[src/rtl/mem_arb_pkg.sv]
// Shared types for the two-port memory arbiter: FSM states, grant id, request word.
// Latency: n/a (types and pure functions only).
// Backpressure: n/a; requesters hold their request until they see resp.
package mem_arb_pkg;

  // Field widths of the latched request word; the arbiter's ADDR_WIDTH and
  // DATA_WIDTH parameters default to these and are expected to match them.
  localparam int ARB_ADDR_W = 16;
  localparam int ARB_DATA_W = 16;
  localparam int ARB_BE_W   = ARB_DATA_W / 8;

  typedef enum logic {
    IDLE = 1'b0,
    BUSY = 1'b1
  } arb_state_t;

  typedef enum logic {
    GNT_I = 1'b0,
    GNT_D = 1'b1
  } grant_t;

  typedef struct packed {
    logic                  read;
    logic                  write;
    logic [ARB_BE_W-1:0]   byte_enable;
    logic [ARB_ADDR_W-1:0] address;
    logic [ARB_DATA_W-1:0] wdata;
  } mem_req_t;

  // The requester that did not win last time; used to break ties.
  function automatic grant_t other_port(input grant_t g);
    return (g == GNT_I) ? GNT_D : GNT_I;
  endfunction

  // Pack a requester's port signals into a request word. A requester that
  // raises both strobes is treated as a write: the read is dropped here so
  // memory never sees both strobes at once.
  function automatic mem_req_t make_req(
    input logic                  rd,
    input logic                  wr,
    input logic [ARB_BE_W-1:0]   be,
    input logic [ARB_ADDR_W-1:0] addr,
    input logic [ARB_DATA_W-1:0] wd
  );
    mem_req_t r;
    r.read        = rd & ~wr;
    r.write       = wr;
    r.byte_enable = be;
    r.address     = addr;
    r.wdata       = wd;
    return r;
  endfunction

endpackage

[src/rtl/arb_req_latch.sv]
// Holding register for the granted request; memory is driven from this copy.
// Latency: captures on the load edge, visible the following cycle.
// Backpressure: none; load is only pulsed by the arbiter when it is idle.
module arb_req_latch
  import mem_arb_pkg::*;
(
  input  logic     clk,
  input  logic     clr,
  input  logic     load,
  input  mem_req_t req_in,
  output mem_req_t req_q
);

  // Synchronous clear wins over load so a reset mid-grant leaves the latch empty.
  always_ff @(posedge clk) begin
    if (clr) begin
      req_q <= '0;
    end else if (load) begin
      req_q <= req_in;
    end
  end

endmodule

[src/rtl/mem_arbiter.sv]
// Shares one memory port between instruction (i_*) and data (d_*) requesters.
// Latency: request seen at cycle N -> memory strobe at N+1 -> resp with mem_resp.
// Backpressure: requesters hold until resp; one idle cycle between transactions.
module mem_arbiter
  import mem_arb_pkg::*;
#(
  parameter int ADDR_WIDTH = ARB_ADDR_W,
  parameter int DATA_WIDTH = ARB_DATA_W
) (
  input  logic                    clk,
  input  logic                    rst,

  input  logic                    i_read,
  input  logic                    i_write,
  input  logic [DATA_WIDTH/8-1:0] i_byte_enable,
  input  logic [ADDR_WIDTH-1:0]   i_address,
  input  logic [DATA_WIDTH-1:0]   i_wdata,
  output logic                    i_resp,
  output logic [DATA_WIDTH-1:0]   i_rdata,

  input  logic                    d_read,
  input  logic                    d_write,
  input  logic [DATA_WIDTH/8-1:0] d_byte_enable,
  input  logic [ADDR_WIDTH-1:0]   d_address,
  input  logic [DATA_WIDTH-1:0]   d_wdata,
  output logic                    d_resp,
  output logic [DATA_WIDTH-1:0]   d_rdata,

  output logic                    mem_read,
  output logic                    mem_write,
  output logic [DATA_WIDTH/8-1:0] mem_byte_enable,
  output logic [ADDR_WIDTH-1:0]   mem_address,
  output logic [DATA_WIDTH-1:0]   mem_wdata,
  input  logic                    mem_resp,
  input  logic [DATA_WIDTH-1:0]   mem_rdata
);

  arb_state_t state_q, state_nxt;
  grant_t     grant_q, grant_nxt;
  grant_t     last_q,  last_nxt;

  mem_req_t   i_req, d_req;
  mem_req_t   win_req;
  mem_req_t   lat_q;
  logic       i_pend, d_pend;
  logic       load;

  // Normalise both requesters into request words and flag who is asking.
  always_comb begin
    i_req  = make_req(i_read, i_write, i_byte_enable, i_address, i_wdata);
    d_req  = make_req(d_read, d_write, d_byte_enable, d_address, d_wdata);
    i_pend = i_read | i_write;
    d_pend = d_read | d_write;
  end

  // Arbitration next-state, grant selection, latch load and all port outputs.
  always_comb begin
    state_nxt       = state_q;
    grant_nxt       = grant_q;
    last_nxt        = last_q;
    load            = 1'b0;
    mem_read        = 1'b0;
    mem_write       = 1'b0;
    mem_address     = lat_q.address;
    mem_wdata       = lat_q.wdata;
    mem_byte_enable = lat_q.byte_enable;
    i_resp          = 1'b0;
    d_resp          = 1'b0;
    i_rdata         = '0;
    d_rdata         = '0;

    case (state_q)
      IDLE: begin
        // A stray mem_resp here belongs to no one and is dropped.
        if (i_pend || d_pend) begin
          if (i_pend && d_pend) begin
            grant_nxt = other_port(last_q);
          end else if (i_pend) begin
            grant_nxt = GNT_I;
          end else begin
            grant_nxt = GNT_D;
          end
          load      = 1'b1;
          state_nxt = BUSY;
        end
      end

      BUSY: begin
        // Requester inputs are not looked at here; memory runs off the latch.
        mem_read  = lat_q.read;
        mem_write = lat_q.write;
        if (mem_resp) begin
          if (grant_q == GNT_I) begin
            i_resp  = 1'b1;
            i_rdata = mem_rdata;
          end else begin
            d_resp  = 1'b1;
            d_rdata = mem_rdata;
          end
          state_nxt = IDLE;
          last_nxt  = grant_q;
        end
      end

      default: begin
        state_nxt = IDLE;
      end
    endcase

    win_req = (grant_nxt == GNT_D) ? d_req : i_req;
  end

  // FSM state, current grant and round-robin history; reset favours I first.
  always_ff @(posedge clk) begin
    if (rst) begin
      state_q <= IDLE;
      grant_q <= GNT_I;
      last_q  <= GNT_D;
    end else begin
      state_q <= state_nxt;
      grant_q <= grant_nxt;
      last_q  <= last_nxt;
    end
  end

  arb_req_latch u_req_latch (
    .clk    (clk),
    .clr    (rst),
    .load   (load),
    .req_in (win_req),
    .req_q  (lat_q)
  );

endmodule
[config.mk]
export PLATFORM = ihp-sg13g2
export DESIGN_NAME = mem_arbiter
export DESIGN_NICKNAME = d
export VERILOG_FILES = /design/src/rtl/mem_arb_pkg.sv /design/src/rtl/arb_req_latch.sv /design/src/rtl/mem_arbiter.sv
export SDC_FILE = /design/constraint.sdc
export NUM_CORES = 1
export LEC_CHECK = 0
export ABC_AREA = 1
export BUFFER_PORTS_ARGS = -buffer_cell sg13g2_buf_2
export CORE_MARGIN = 20
export CORE_UTILIZATION = 35
export DETAILED_ROUTE_END_ITERATION = 7
export SLEW_MARGIN = 20
export SYNTH_ARGS = -nofsm -noshare
export SYNTH_HDL_FRONTEND = slang
export SYNTH_HIERARCHICAL = 1
export SYNTH_SLANG_ARGS = --single-unit
[constraint.sdc]
create_clock -name clk -period 2.41 [get_ports clk]
set_input_delay 0.1205 -clock clk [delete_from_list [all_inputs] [get_ports clk]]
set_output_delay 0.1205 -clock clk [all_outputs]
set_load 0.1 [all_outputs]
## After elaboration in Yosys (flattened, before gate mapping)

Cells that the tools add are included.

| operators by class | value |
|---|---|
| bitwise operators | 7 |
| reduce and logical (&&, ||, !) cells | 3 |
| mux-type cells | 24 |

Operators by type and width:

| operator | count |
|---|---|
| 16-bit 2-to-1 mux | 6 |
| 36-bit 2-to-1 mux | 1 |
| 1-bit 2-to-1 mux | 16 |
| 1-bit inverter | 3 |
| 1-bit bitwise AND | 2 |
| 1-bit OR | 2 |
| 1-bit case mux with 2 select lines | 1 |
| 2-bit AND reduction | 1 |
| 1-bit logical AND | 1 |
| 1-bit logical OR | 1 |

| word-level totals | value |
|---|---|
| word-level logic and storage cells | 42 |
| output and inout port bits | 70 |
| register bits after elaboration | 39 |
| bits of input ports | 91 |

## Logic depth before layout (Yosys ltp)

Gate-level depths: netlist (run 1).

| depth | value |
|---|---|
| depth after elaboration | 6 |
| mapped depth | 13 |
| depth with buffers taken out | 11 |

## Hierarchy

Netlist (run 1), hierarchy kept.

By module, submodules not included:

| module | area each (um^2) | instances | cells an instance | seq. area each (um^2) |
|---|---|---|---|---|
| arb_req_latch | 3881.0 | 1 | 265 | 1763.6 |
| mem_arbiter | 1861.6 | 1 | 197 | 147.0 |

## Worst setup path after synthesis (run 1)

Ideal clock, no wire load.

| path | value |
|---|---|
| path type | register -> output |
| start | register state_q |
| end | output port d_rdata[10] |
| arrival | 1926 ps |
| slack | 364 ps |
| data required time | 2289 ps |
| buffers on the path | 1 |
| cell stages (with the launch flop) | 6 |
| cells stage by stage | dfrbpq_1 > nand2_1 > nor2_1 > inv_2 > buf_4 > nor2_1 |

| on the way | value |
|---|---|
| cells in the longest elaborated chain, start to end | 1 |

RTL lines:

| element | line | RTL |
|---|---|---|
| from (decl) | mem_arbiter.sv:38 | `arb_state_t state_q, state_nxt;` |
| from (signal assigned) | mem_arbiter.sv:120 | `state_q <= state_nxt;` |
| 16-bit 2-to-1 mux | mem_arbiter.sv:72 | `case (state_q)` |
| to (decl) | mem_arbiter.sv:27 | `output logic [DATA_WIDTH-1:0] d_rdata,` |

Every way passes these cells.

## Worst setup path after layout (run 1)

| path | value |
|---|---|
| start | register state_q |
| end | register u_req_latch/req_q[6] (netlist name) |

| on the way | value |
|---|---|
| elaborated cells on any way between the ends | 3 |
| those cells by class | 3 x mux |

RTL lines:

| element | line | RTL |
|---|---|---|
| 1-bit 2-to-1 mux | mem_arbiter.sv:72 |  |
| named net load | mem_arbiter.sv:46 | `logic load;` |
| to (signal assigned) | arb_req_latch.sv:19 | `req_q <= req_in;` |
| to (decl) | arb_req_latch.sv:11 | `output mem_req_t req_q` |

The timed path passes the listed nets, and every way through them passes these cells.
A chain may end at the register's enable or synchronous reset.

==> impl_results.md, run 1 <==
* Status: finished clean
* Pins over their fanout limit at 0
* I/O pin total at between 150 and 200
* Worst setup EP type: flip-flop
* Dpl hpwl at 11.5 mm
* Max Clock Skew at between 0.004 and 0.005 ns
* Sequential-to-total area share from yosys stat at 33.3%
* DRT Pass-1 Iters at 4
* Complex-gate fraction of the synthesized area at 6.16%
* Layout Cells excl Fill at slightly below 700
* TNS Setup at 0 ns
* Worst EP required at ~2.5 ns
* Die Y at around 170 um
* Share of cells above drive strength 1 at ~38%
* Yosys cell types at 20
* Grt total ovfl at 0
* Die width at around 170 um
* Unrepaired setup endpoints after global routing: false
* Slew Viols, Final at 0
* Tcrit/Tclk final at between 50% and 60%
* Crit-path max cell delay at 0.23 ns
* Final setup viols at 0
* Worst Max-Slew Pin Slew at 0.227 ns
* Commonest non-fill, non-tap cell in the layout: buf_2
* Total CTS buffers at 9
* Final Hold Viols at 0
* Die ar. at roughly 28000 sq um
* Main combinational cell family by area after synthesis: simple AND/OR/NAND/NOR gates
* Post-route ant nets at 0
* Worst slew margin at 90.9%
* Metal3 GRT Util at under 10%
* CTS Sinks at 39
* DRC violations left at 0
* Netlist Area Pre-Place at around 5700 sq um
* Reg clk slew, reported paths at about 0.040 ns
* Starting Density at 36.1%
* DR vias/cell at between 4 and 5
* Leakage power at between 500 and 600 nW
* Yosys Warn Count at 4
* Initial drt markers at 67
* Max cap viols at 0
* Vias in the first global route at ~3200
* Placement-stage worst setup slack at between 0.9 and 1 ns
* Critical path type: reg -> reg
* Fmax at 0.705 GHz
* Min-delay worst type: in -> reg
* Largest net degree at the start of global routing at 9
* CTS max path bufs at 2
* Post-synthesis simple-gate area fraction at approximately 35%
* First-pass GRT wire length at 20.3 mm
* Initial antenna violation count at 0
* Skew-Pair Late Insertion Delay at between 0.2 and 0.25 ns
* PnR worst setup slack at between 0.9 and 1 ns
* XOR/XNOR Fraction of Synth Area at 0%
* Root Buffer: buf_4
* Worst-path cell chain: inv_1 > nand2_2 > inv_1 > buf_1 > buf_1 > buf_1 > nand2_1 > nand2_1 > nor2b_2
* WL final at ~13 mm
* Core area at 15900 sq um
* Power per cell area at 265 nW/um^2
* Placed cell count at approximately 670
* Postcts setup bufs at 0
* Routed WL per cell at approximately 20 um
* Metal4 Usage GRT at 0%
* Nets at 771
* #FFs+latches synth at 39
* Maximum fanout along the worst path at 8
* Routed vias at between 2000 and 3000
* Routability congestion estimate at between 0.5 and 0.6
* Avg Inst Size Synth at between 10 and 15 sq um
* Metal2 Use GR at around 17%
* Syn Inst Count at about 460
* PortBufs at 160
* Total power at approximately 1.9 mW
* Crit start category: flip-flop
* Most Crowded Layer GR: Metal2
* Most frequent cells in the layout: buf_2, inv_1, nand2_1
* Max VDD drop at about 12 mV
* CTS Hold Bufs at 0
* Slowest CP cell: dfrbpq_1
* Mux cell area share after synthesis at 0%
* Crit-path most repeated cell: buf_1
* Total track usage at 6.39%
* Tap cells at 0
* # resized after CTS at 0
* Critical path arrival at 1.53 ns
* H-Tree Depth at 3
* Final worst path period need at approximately 1.4 ns
* CTS tree: built
* Antenna cells at 0
* Area grow syn2layout at 24.4%
* # rows at 33
-- flip-flops by register name (all words and copies together) (netlist names) --
register / cells
last_q: 1
grant_q: 1
u_req_latch/req_q: 36
state_q: 1
-- cell usage after synthesis, drive strengths merged --
cell	instances	area share, %
dfrbpq	39	33
a21oi	2	0.32
inv	133	13
nand2	153	22
nand3	1	0.16
buf	20	12
tiehi	2	0.25
nor2b	36	7.6
o21ai	37	5.8
nor2	38	4.9
nand4	1	0.19
-- critical path: cells and delay by family, from the launching register on --
kind / cells / cell delay, ns
buffers and inverters: 5 / 0.84
AND/OR/NAND/NOR: 4 / 0.24
flip-flops: 1 / 0.23
-- layout make-up --
type / instances / area (sq um)
clock buffer: 9 / 131
multi-input combinational: 268 / 2380
timing repair buffer: 190 / 1670
clock inverter: 1 / 5.44
tie: 39 / 283
fill: 1078 / 8780
sequential: 39 / 1910
inverter: 133 / 762
-- metal layers --
metal | wire, um | up-vias | share of wire [%]
Metal3 | 5180 | 14 | 39
Metal4 | 39 | 0 | 0.29
Metal5 | 0 | - | 0
Metal2 | 8080 | 1246 | 61
Metal1 | - | 1710 | -
-- where the power goes --
part	switching [mW]	internal, mW
Sequential	0.0193	0.947
Clock	0.148	0.138
Combinational	0.445	0.195
Total	0.613	1.28
-- kinds of logic after synthesis --
group,Yosys count
compound gates,39
flops,39
simple gates,229
other cells,2
buf+inv,153
-- worst paths after layout --
kind / cells past startpoint / end / start / slack [ns]
setup / recovery: 9 / u_req_latch/req_q[6] / state_q / 0.99
hold / removal: 2 / grant_q / rst / 0.05
setup reg to reg: 9 / u_req_latch/req_q[6] / state_q / 0.99
hold reg to reg: 2 / last_q / last_q / 0.34
-- metrics by stage --
step	util, %	hold WS (ns)	cell area (sq um)
2_1_floorplan	-	0.173	6010
3_3_place_gp	44.0	0.289	7010
3_5_place_dp	44.0	0.292	7010
4_1_cts	44.9	0.0478	7150
5_1_grt	44.9	0.0341	7150
6_report	44.9	0.0547	7150
(Power assumes the default switching activity.)
==> inputs of run 2 (changes only) <==
Clock period 2.41 ns to 1.3 ns, I/O delays scaled along.
==> run 2 against run 1 <==
Compared with the run above:
- critical path depth decreased by 3
- combinational power grew 92%
- worst setup slack worse by 0.91 ns
- clock power up 110%
- non-clock buffer count increased by 7
- critical endpoint is now d_rdata[2]
- largest power group unchanged
- cell area increased by 5.5%
- register-to-register slack got worse by 0.86 ns
- first-iteration DRC count increased by 73%
- flip-flop and latch count stayed put
- via count up 0.44%
- worst hold slack improved by 0.061 ns
==> impl_results.md, run 2 (synthesis gave the netlist of run 1 again) <==
* Status: finished clean
* Hold path depth at 4 (+2)
* Leakage power at 557 nW (-2.5%)
* Vias in the first global route at 3002 (-5.2%)
* Reg2reg end: u_req_latch/req_q[24]
* Area grow syn2layout at 31.3%
* Final Hold Slack at 0.116 ns (+0.0611 ns)
* CTS max path bufs at 2 (unchanged)
* Fmax at roughly 0.8 GHz
* Utilization after layout at 47.3% (+2.5 points)
* Critical path type: reg -> out
* Max reg flops at 36 (unchanged)
* Skew-Pair Late Insertion Delay at 0.23 ns (about the same)
* Storage element area at 1910 sq um (about the same)
* Reg2reg setup slack at 0.13 ns (-0.86 ns)
* Power per cell area at 483 nW/um^2 (+82%)
* Worst setup EP type: output port
* Critical path arrival at 1.15 ns (-0.38 ns)
* Final setup viols at 0 (unchanged)
* Share of cells above drive strength 1 at 42.5% (+4.9 points)
* Starting Density at 36.1% (unchanged)
* Tap cells at 0 (unchanged)
* Worst slew margin at 90.5% (-0.42 points)
* Routability congestion estimate at 0.551 (+1.2%)
* Worst Max-Slew Pin Slew at 0.238 ns (+0.0105 ns)
* CTS Sinks at 39 (unchanged)
* Nets at 778 (+0.91%)
* Min-delay worst type: in -> reg
* Initial drt markers at 116 (+73%)
* Largest net degree at the start of global routing at 9 (unchanged)
* Root Buffer: buf_4
* FF-to-FF Start: state_q
* Maximum fanout along the worst path at 8 (unchanged)
* Multi-input gate area at 2470 sq um (+3.7%)
* Dpl hpwl at 11.3 mm (-1.8%)
* Hold_sp: mem_resp
* Grt total ovfl at 0 (unchanged)
* Post-route ant nets at 0 (unchanged)
* Final Hold Viols at 0 (unchanged)
* Hold EP: last_q
* Final worst path period need at 1.22 ns
* Max VDD drop at 16.8 mV (+35%)
* Initial antenna violation count at 0 (unchanged)
* H-Tree Depth at 3 (unchanged)
* First-pass GRT wire length at 20.1 mm (-1.4%)
* Most frequent cells in the layout: buf_2, inv_1, nand2_1
* Antenna cells at 0 (unchanged)
* Crit start category: flip-flop
* Reg clk slew, reported paths at 0.05 ns (about the same)
* Most flops, register: u_req_latch/req_q
* Filler Cells Inserted at 1049 (-2.7%)
* WL final at 13.4 mm (+0.89%)
* Commonest non-fill, non-tap cell in the layout: buf_2
* Core area at 15900 sq um (unchanged)
* DRC violations left at 0 (unchanged)
* PortBufs at 160 (unchanged)
* Routed WL per cell at 19.4 um (-1.0%)
* Worst EP required at 1.24 ns (-1.28 ns)
* Total track usage at 6.30% (-0.088 points)
* Routed vias at 2983 (+0.44%)
* # rows at 33 (unchanged)
* DRT Pass-1 Iters at 4 (unchanged)
* Max Clock Skew at 0.00734 ns (+0.00326 ns)
* I/O pin total at 161 (unchanged)
* Total CTS buffers at 9 (unchanged)
* Die ar. at 28300 sq um (unchanged)
* Die Y at 168 um (unchanged)
* Pins over their fanout limit at 0 (unchanged)
* CTS tree: built
* Max cap viols at 0 (unchanged)
* Slew Viols, Final at 0 (unchanged)
* FF-to-FF path depth at 11 (+2)
* Die width at 168 um (unchanged)
* DR vias/cell at 4.31 (-1.4%)
* Tcrit/Tclk final at 93.5%
[run 2: cell count changes in the layout (fill, tap and decap cells not counted), sizes merged]
cell and delta:
buf +12, dlygate4sd3 +1
[run 2: layout make-up]
cell class | instances | area share [%]
inverters | 133 | 10.2
multi-input cells | 268 | 32.8
repair buffers | 197 | 25.6
flip-flops and latches | 39 | 25.4
tie cells | 39 | 3.75
clock inverters | 1 | 0.0722
clock buffers | 15 | 2.31
[run 2: worst max-delay path by stage]
stage,startpoint,end,slack [ns],cells after the start
6_report,state_q,d_rdata[2],0.08,6
3_5_place_dp,state_q,u_req_latch/req_q[16],0.09,11
4_1_cts,state_q,d_rdata[9],0.04,6
2_1_floorplan,state_q,d_rdata[0],-0.19,4
3_3_place_gp,state_q,u_req_latch/req_q[18],0.16,11
5_1_grt,state_q,d_rdata[2],-0.002,6
[run 2: where the power goes]
group	switching [mW]	internal, mW
logic	0.832	0.402
clock network	0.303	0.308
registers	0.0375	1.76
[run 2: per-stage QoR]
step / setup TNS, ns / setup WS [ns] / area, sq um / instances / power [mW]
3_3_place_gp: 0 / 0.160 / 7210 / 673 / 3.02
4_1_cts: 0 / 0.0443 / 7390 / 689 / 3.67
2_1_floorplan: -2.31 / -0.190 / 6130 / 499 / 2.86
3_5_place_dp: 0 / 0.0925 / 7210 / 673 / 3.04
6_report: 0 / 0.0842 / 7540 / 692 / 3.64
5_1_grt: -0.00260 / -0.00191 / 7540 / 692 / 3.81
[run 2: per-layer routing]
layer | vias up | GRT usage [%] | wire length [um]
Metal1 | 1733 | - | -
Metal2 | 1204 | 18.3 | 8560
Metal3 | 46 | 8.09 | 4610
Metal4 | 0 | 0.162 | 248
Metal5 | - | 0 | 0
[run 2: timing repair]
| item | 4_1_cts | 5_1_grt |
|---|---|---|
| hold endpoints to repair | 0 | 1 |
| resized for setup | 0 | 23 |
| endpoints found under the setup margin | 0 | 30 |
| hold buffers | 0 | 1 |
| setup buffers | 0 | 2 |
[run 2: worst max-delay path, stage by stage (launching register included)]
cell and delay [ns]:
dfrbpq_2 0.22, nand2_2 0.10, nor2_2 0.10, inv_4 0.04, buf_1 0.14, nor2_1 0.09
buf_2 0.23
==> inputs of run 3 (changes only) <==
Settings changed: CORE_ASPECT_RATIO set to 0.6.
==> run 3 against run 2 <==
Compared with the run above:
- clock power grew 48%
- count of clock-buffer cells in the layout is the same
- clock skew down 0.0037 ns
- highest routed layer is now Metal5
- worst setup slack improved by 0.025 ns
==> impl_results.md, run 3 (synthesis gave the netlist of run 1 again) <==
* Status: finished clean
* Maximum fanout along the worst path at 7 (-1)
* FF-to-FF Start: state_q
* DR vias/cell at 4.33 (+0.35%)
* CTS Hold Bufs at 0 (unchanged)
* Final Hold Viols at 0 (unchanged)
* First-pass GRT wire length at 20.8 mm (+3.6%)
* Total CTS buffers at 9 (unchanged)
* WL final at 13.5 mm (+0.91%)
* Total power at 3.93 mW (+8.0%)
* Starting Density at 36.8% (+0.75 points)
* # rows at 25 (-24%)
* Min-delay worst type: in -> reg
* Combinational Power Share at 31.1% (-2.8 points)
* Largest net degree at the start of global routing at 9 (unchanged)
* DRT Metal2 WL at 7.56 mm (-12%)
* Reg2reg setup slack at 0.16 ns (+0.03 ns)
* Crit start category: flip-flop
* Worst Max-Slew Pin Slew at 0.229 ns (-0.00852 ns)
* Max VDD drop at 11.5 mV (-31%)
* Switching Power at 1.21 mW (+3.5%)
* Slew Viols, Final at 0 (unchanged)
* H-Tree Depth at 3 (unchanged)
* Reg2reg end: u_req_latch/req_q[32]
* Die ar. at 28600 sq um (+1.2%)
* Unrepaired setup endpoints after global routing: false
* CTS tree: built
* Routability congestion estimate at 0.566 (+2.7%)
* Dpl hpwl at 11.7 mm (+3.8%)
* Nets at 777 (-0.13%)
* PortBufs at 160 (unchanged)
* Flop pwr share at 45.8% (-3.5 points)
* Max cap viols at 0 (unchanged)
* DRC violations left at 0 (unchanged)
* Most flops, register: u_req_latch/req_q
* Filler Cells Inserted at 1017 (-3.1%)
* Die Y at 139 um (-17%)
* Routed WL per cell at 19.6 um (+1.1%)
* Fmax at 0.839 GHz (+2.1%)
* Antenna cells at 0 (unchanged)
* Reg clk slew, reported paths at 0.03 ns (-0.02 ns)
* P_int at 2.71 mW (+10%)
* Hold EP: state_q
* Core area at 15600 sq um (-2.0%)
* CTS max path bufs at 2 (unchanged)
* Critical path type: reg -> out
* Final setup viols at 0 (unchanged)
* Final worst path period need at 1.19 ns (-0.0246 ns)
* Tcrit/Tclk final at 91.6% (-1.9 points)
* Max Clock Skew at 0.00364 ns (-0.00370 ns)
* Leakage power at 540 nW (-2.9%)
* Hold_sp: rst
* Pins over their fanout limit at 0 (unchanged)
* Root Buffer: buf_8
* CTS Sinks at 39 (unchanged)
* Vias in the first global route at 3198 (+6.5%)
* Clock network fraction of design power at 23.1% (+6.3 points)
* Total track usage at 6.44% (+0.14 points)
* Max reg flops at 36 (unchanged)
* Skew-Pair Late Insertion Delay at 0.17 ns (-0.06 ns)
* Grt total ovfl at 0 (unchanged)
* DR WL Metal3 at 5.88 mm (+28%)
* I/O pin total at 161 (unchanged)
* Die width at 205 um (+22%)
* DR WL Metal4 at 98 um (-60%)
* Worst slew margin at 90.9% (+0.34 points)
* Initial antenna violation count at 0 (unchanged)
* Routed vias at 2989 (+0.20%)
* Commonest non-fill, non-tap cell in the layout: buf_2
* DRT Pass-1 Iters at 5 (+1)
* Area grow syn2layout at 30.3%
* FF-to-FF path depth at 12 (+1)
* Most frequent cells in the layout: buf_2, inv_1, nand2_1
* Post-route ant nets at 0 (unchanged)
* Tap cells at 0 (unchanged)
* Sw frac at 30.9% (-1.3 points)
* Critical path arrival at 1.13 ns (-0.02 ns)
* Hold path depth at 2 (-2)
* Worst EP required at 1.24 ns (about the same)
* Worst setup EP type: output port
* Share of cells above drive strength 1 at 42.0% (-0.52 points)
* Initial drt markers at 101 (-13%)
* Utilization after layout at 48.0% (+0.61 points)
* Power per cell area at 525 nW/um^2 (+8.8%)
-- run 3: cell count changes in the layout (fill, tap and decap cells not counted), sizes merged --
cell / previous run / this run
dlygate4sd3: 1 / 0
-- run 3: area by class of cell --
class                      count  area, sq um  area share [%]
sequential                    39         1910            25.6
tie                           39          283            3.78
multi-input combinational    268         2470            33.0
clock inverter                 1         5.44          0.0727
clock buffer                  15          256            3.42
inverter                     133          766            10.2
timing repair buffer         196         1790            23.9
-- run 3: power by group through the flow --
| stage | registers (mW) | clock network, mW | logic, mW |
|---|---|---|---|
| floorplan | 2.16 | 0 | 0.704 |
| global placement | 1.81 | 0 | 1.22 |
| detailed placement | 1.81 | 0 | 1.23 |
| CTS | 1.80 | 0.936 | 1.23 |
| global route | 1.81 | 0.981 | 1.32 |
| finish | 1.80 | 0.907 | 1.22 |
-- run 3: metrics by stage --
step / std cells / hold slack, ns / worst slack [ns] / TNS (ns) / instance area [sq um]
final: 691 / 0.0608 / 0.109 / 0 / 7480
after global placement: 675 / 0.234 / 0.175 / 0 / 7210
after floorplan: 499 / 0.118 / -0.190 / -2.31 / 6130
after detailed placement: 675 / 0.241 / 0.119 / 0 / 7210
after CTS: 691 / 0.0520 / 0.0729 / 0 / 7470
after global routing: 691 / 0.0652 / 0.0128 / 0 / 7480
-- run 3: how the worst max path moves through the flow --
stage / start / to / cells past startpoint
global placement: state_q / u_req_latch/req_q[14] / 11
CTS: state_q / d_rdata[10] / 6
detailed placement: state_q / u_req_latch/req_q[22] / 11
global route: state_q / d_rdata[10] / 6
finish: state_q / d_rdata[10] / 6
floorplan: state_q / d_rdata[0] / 4
-- run 3: metal layers --
metal   up-vias  part of all wire (%)  global-route usage (%)
Metal1     1734                     -                       -
Metal2     1235                    56                    15.8
Metal3       18                    43                    10.6
Metal4        2                  0.72                       0
Metal5        -                 0.015                       0
-- run 3: what timing repair did --
item                                    4_1_cts  5_1_grt
setup buffers                                 0        0
resized for setup                             0        4
endpoints found under the setup margin        0        8
-- run 3: critical path, cell delays in order (launching register included) --
cell and delay [ns]:
dfrbpq_2 0.21, nand2_2 0.10, nor2_2 0.10, inv_4 0.05
buf_1 0.17, nor2_2 0.09, buf_2 0.23
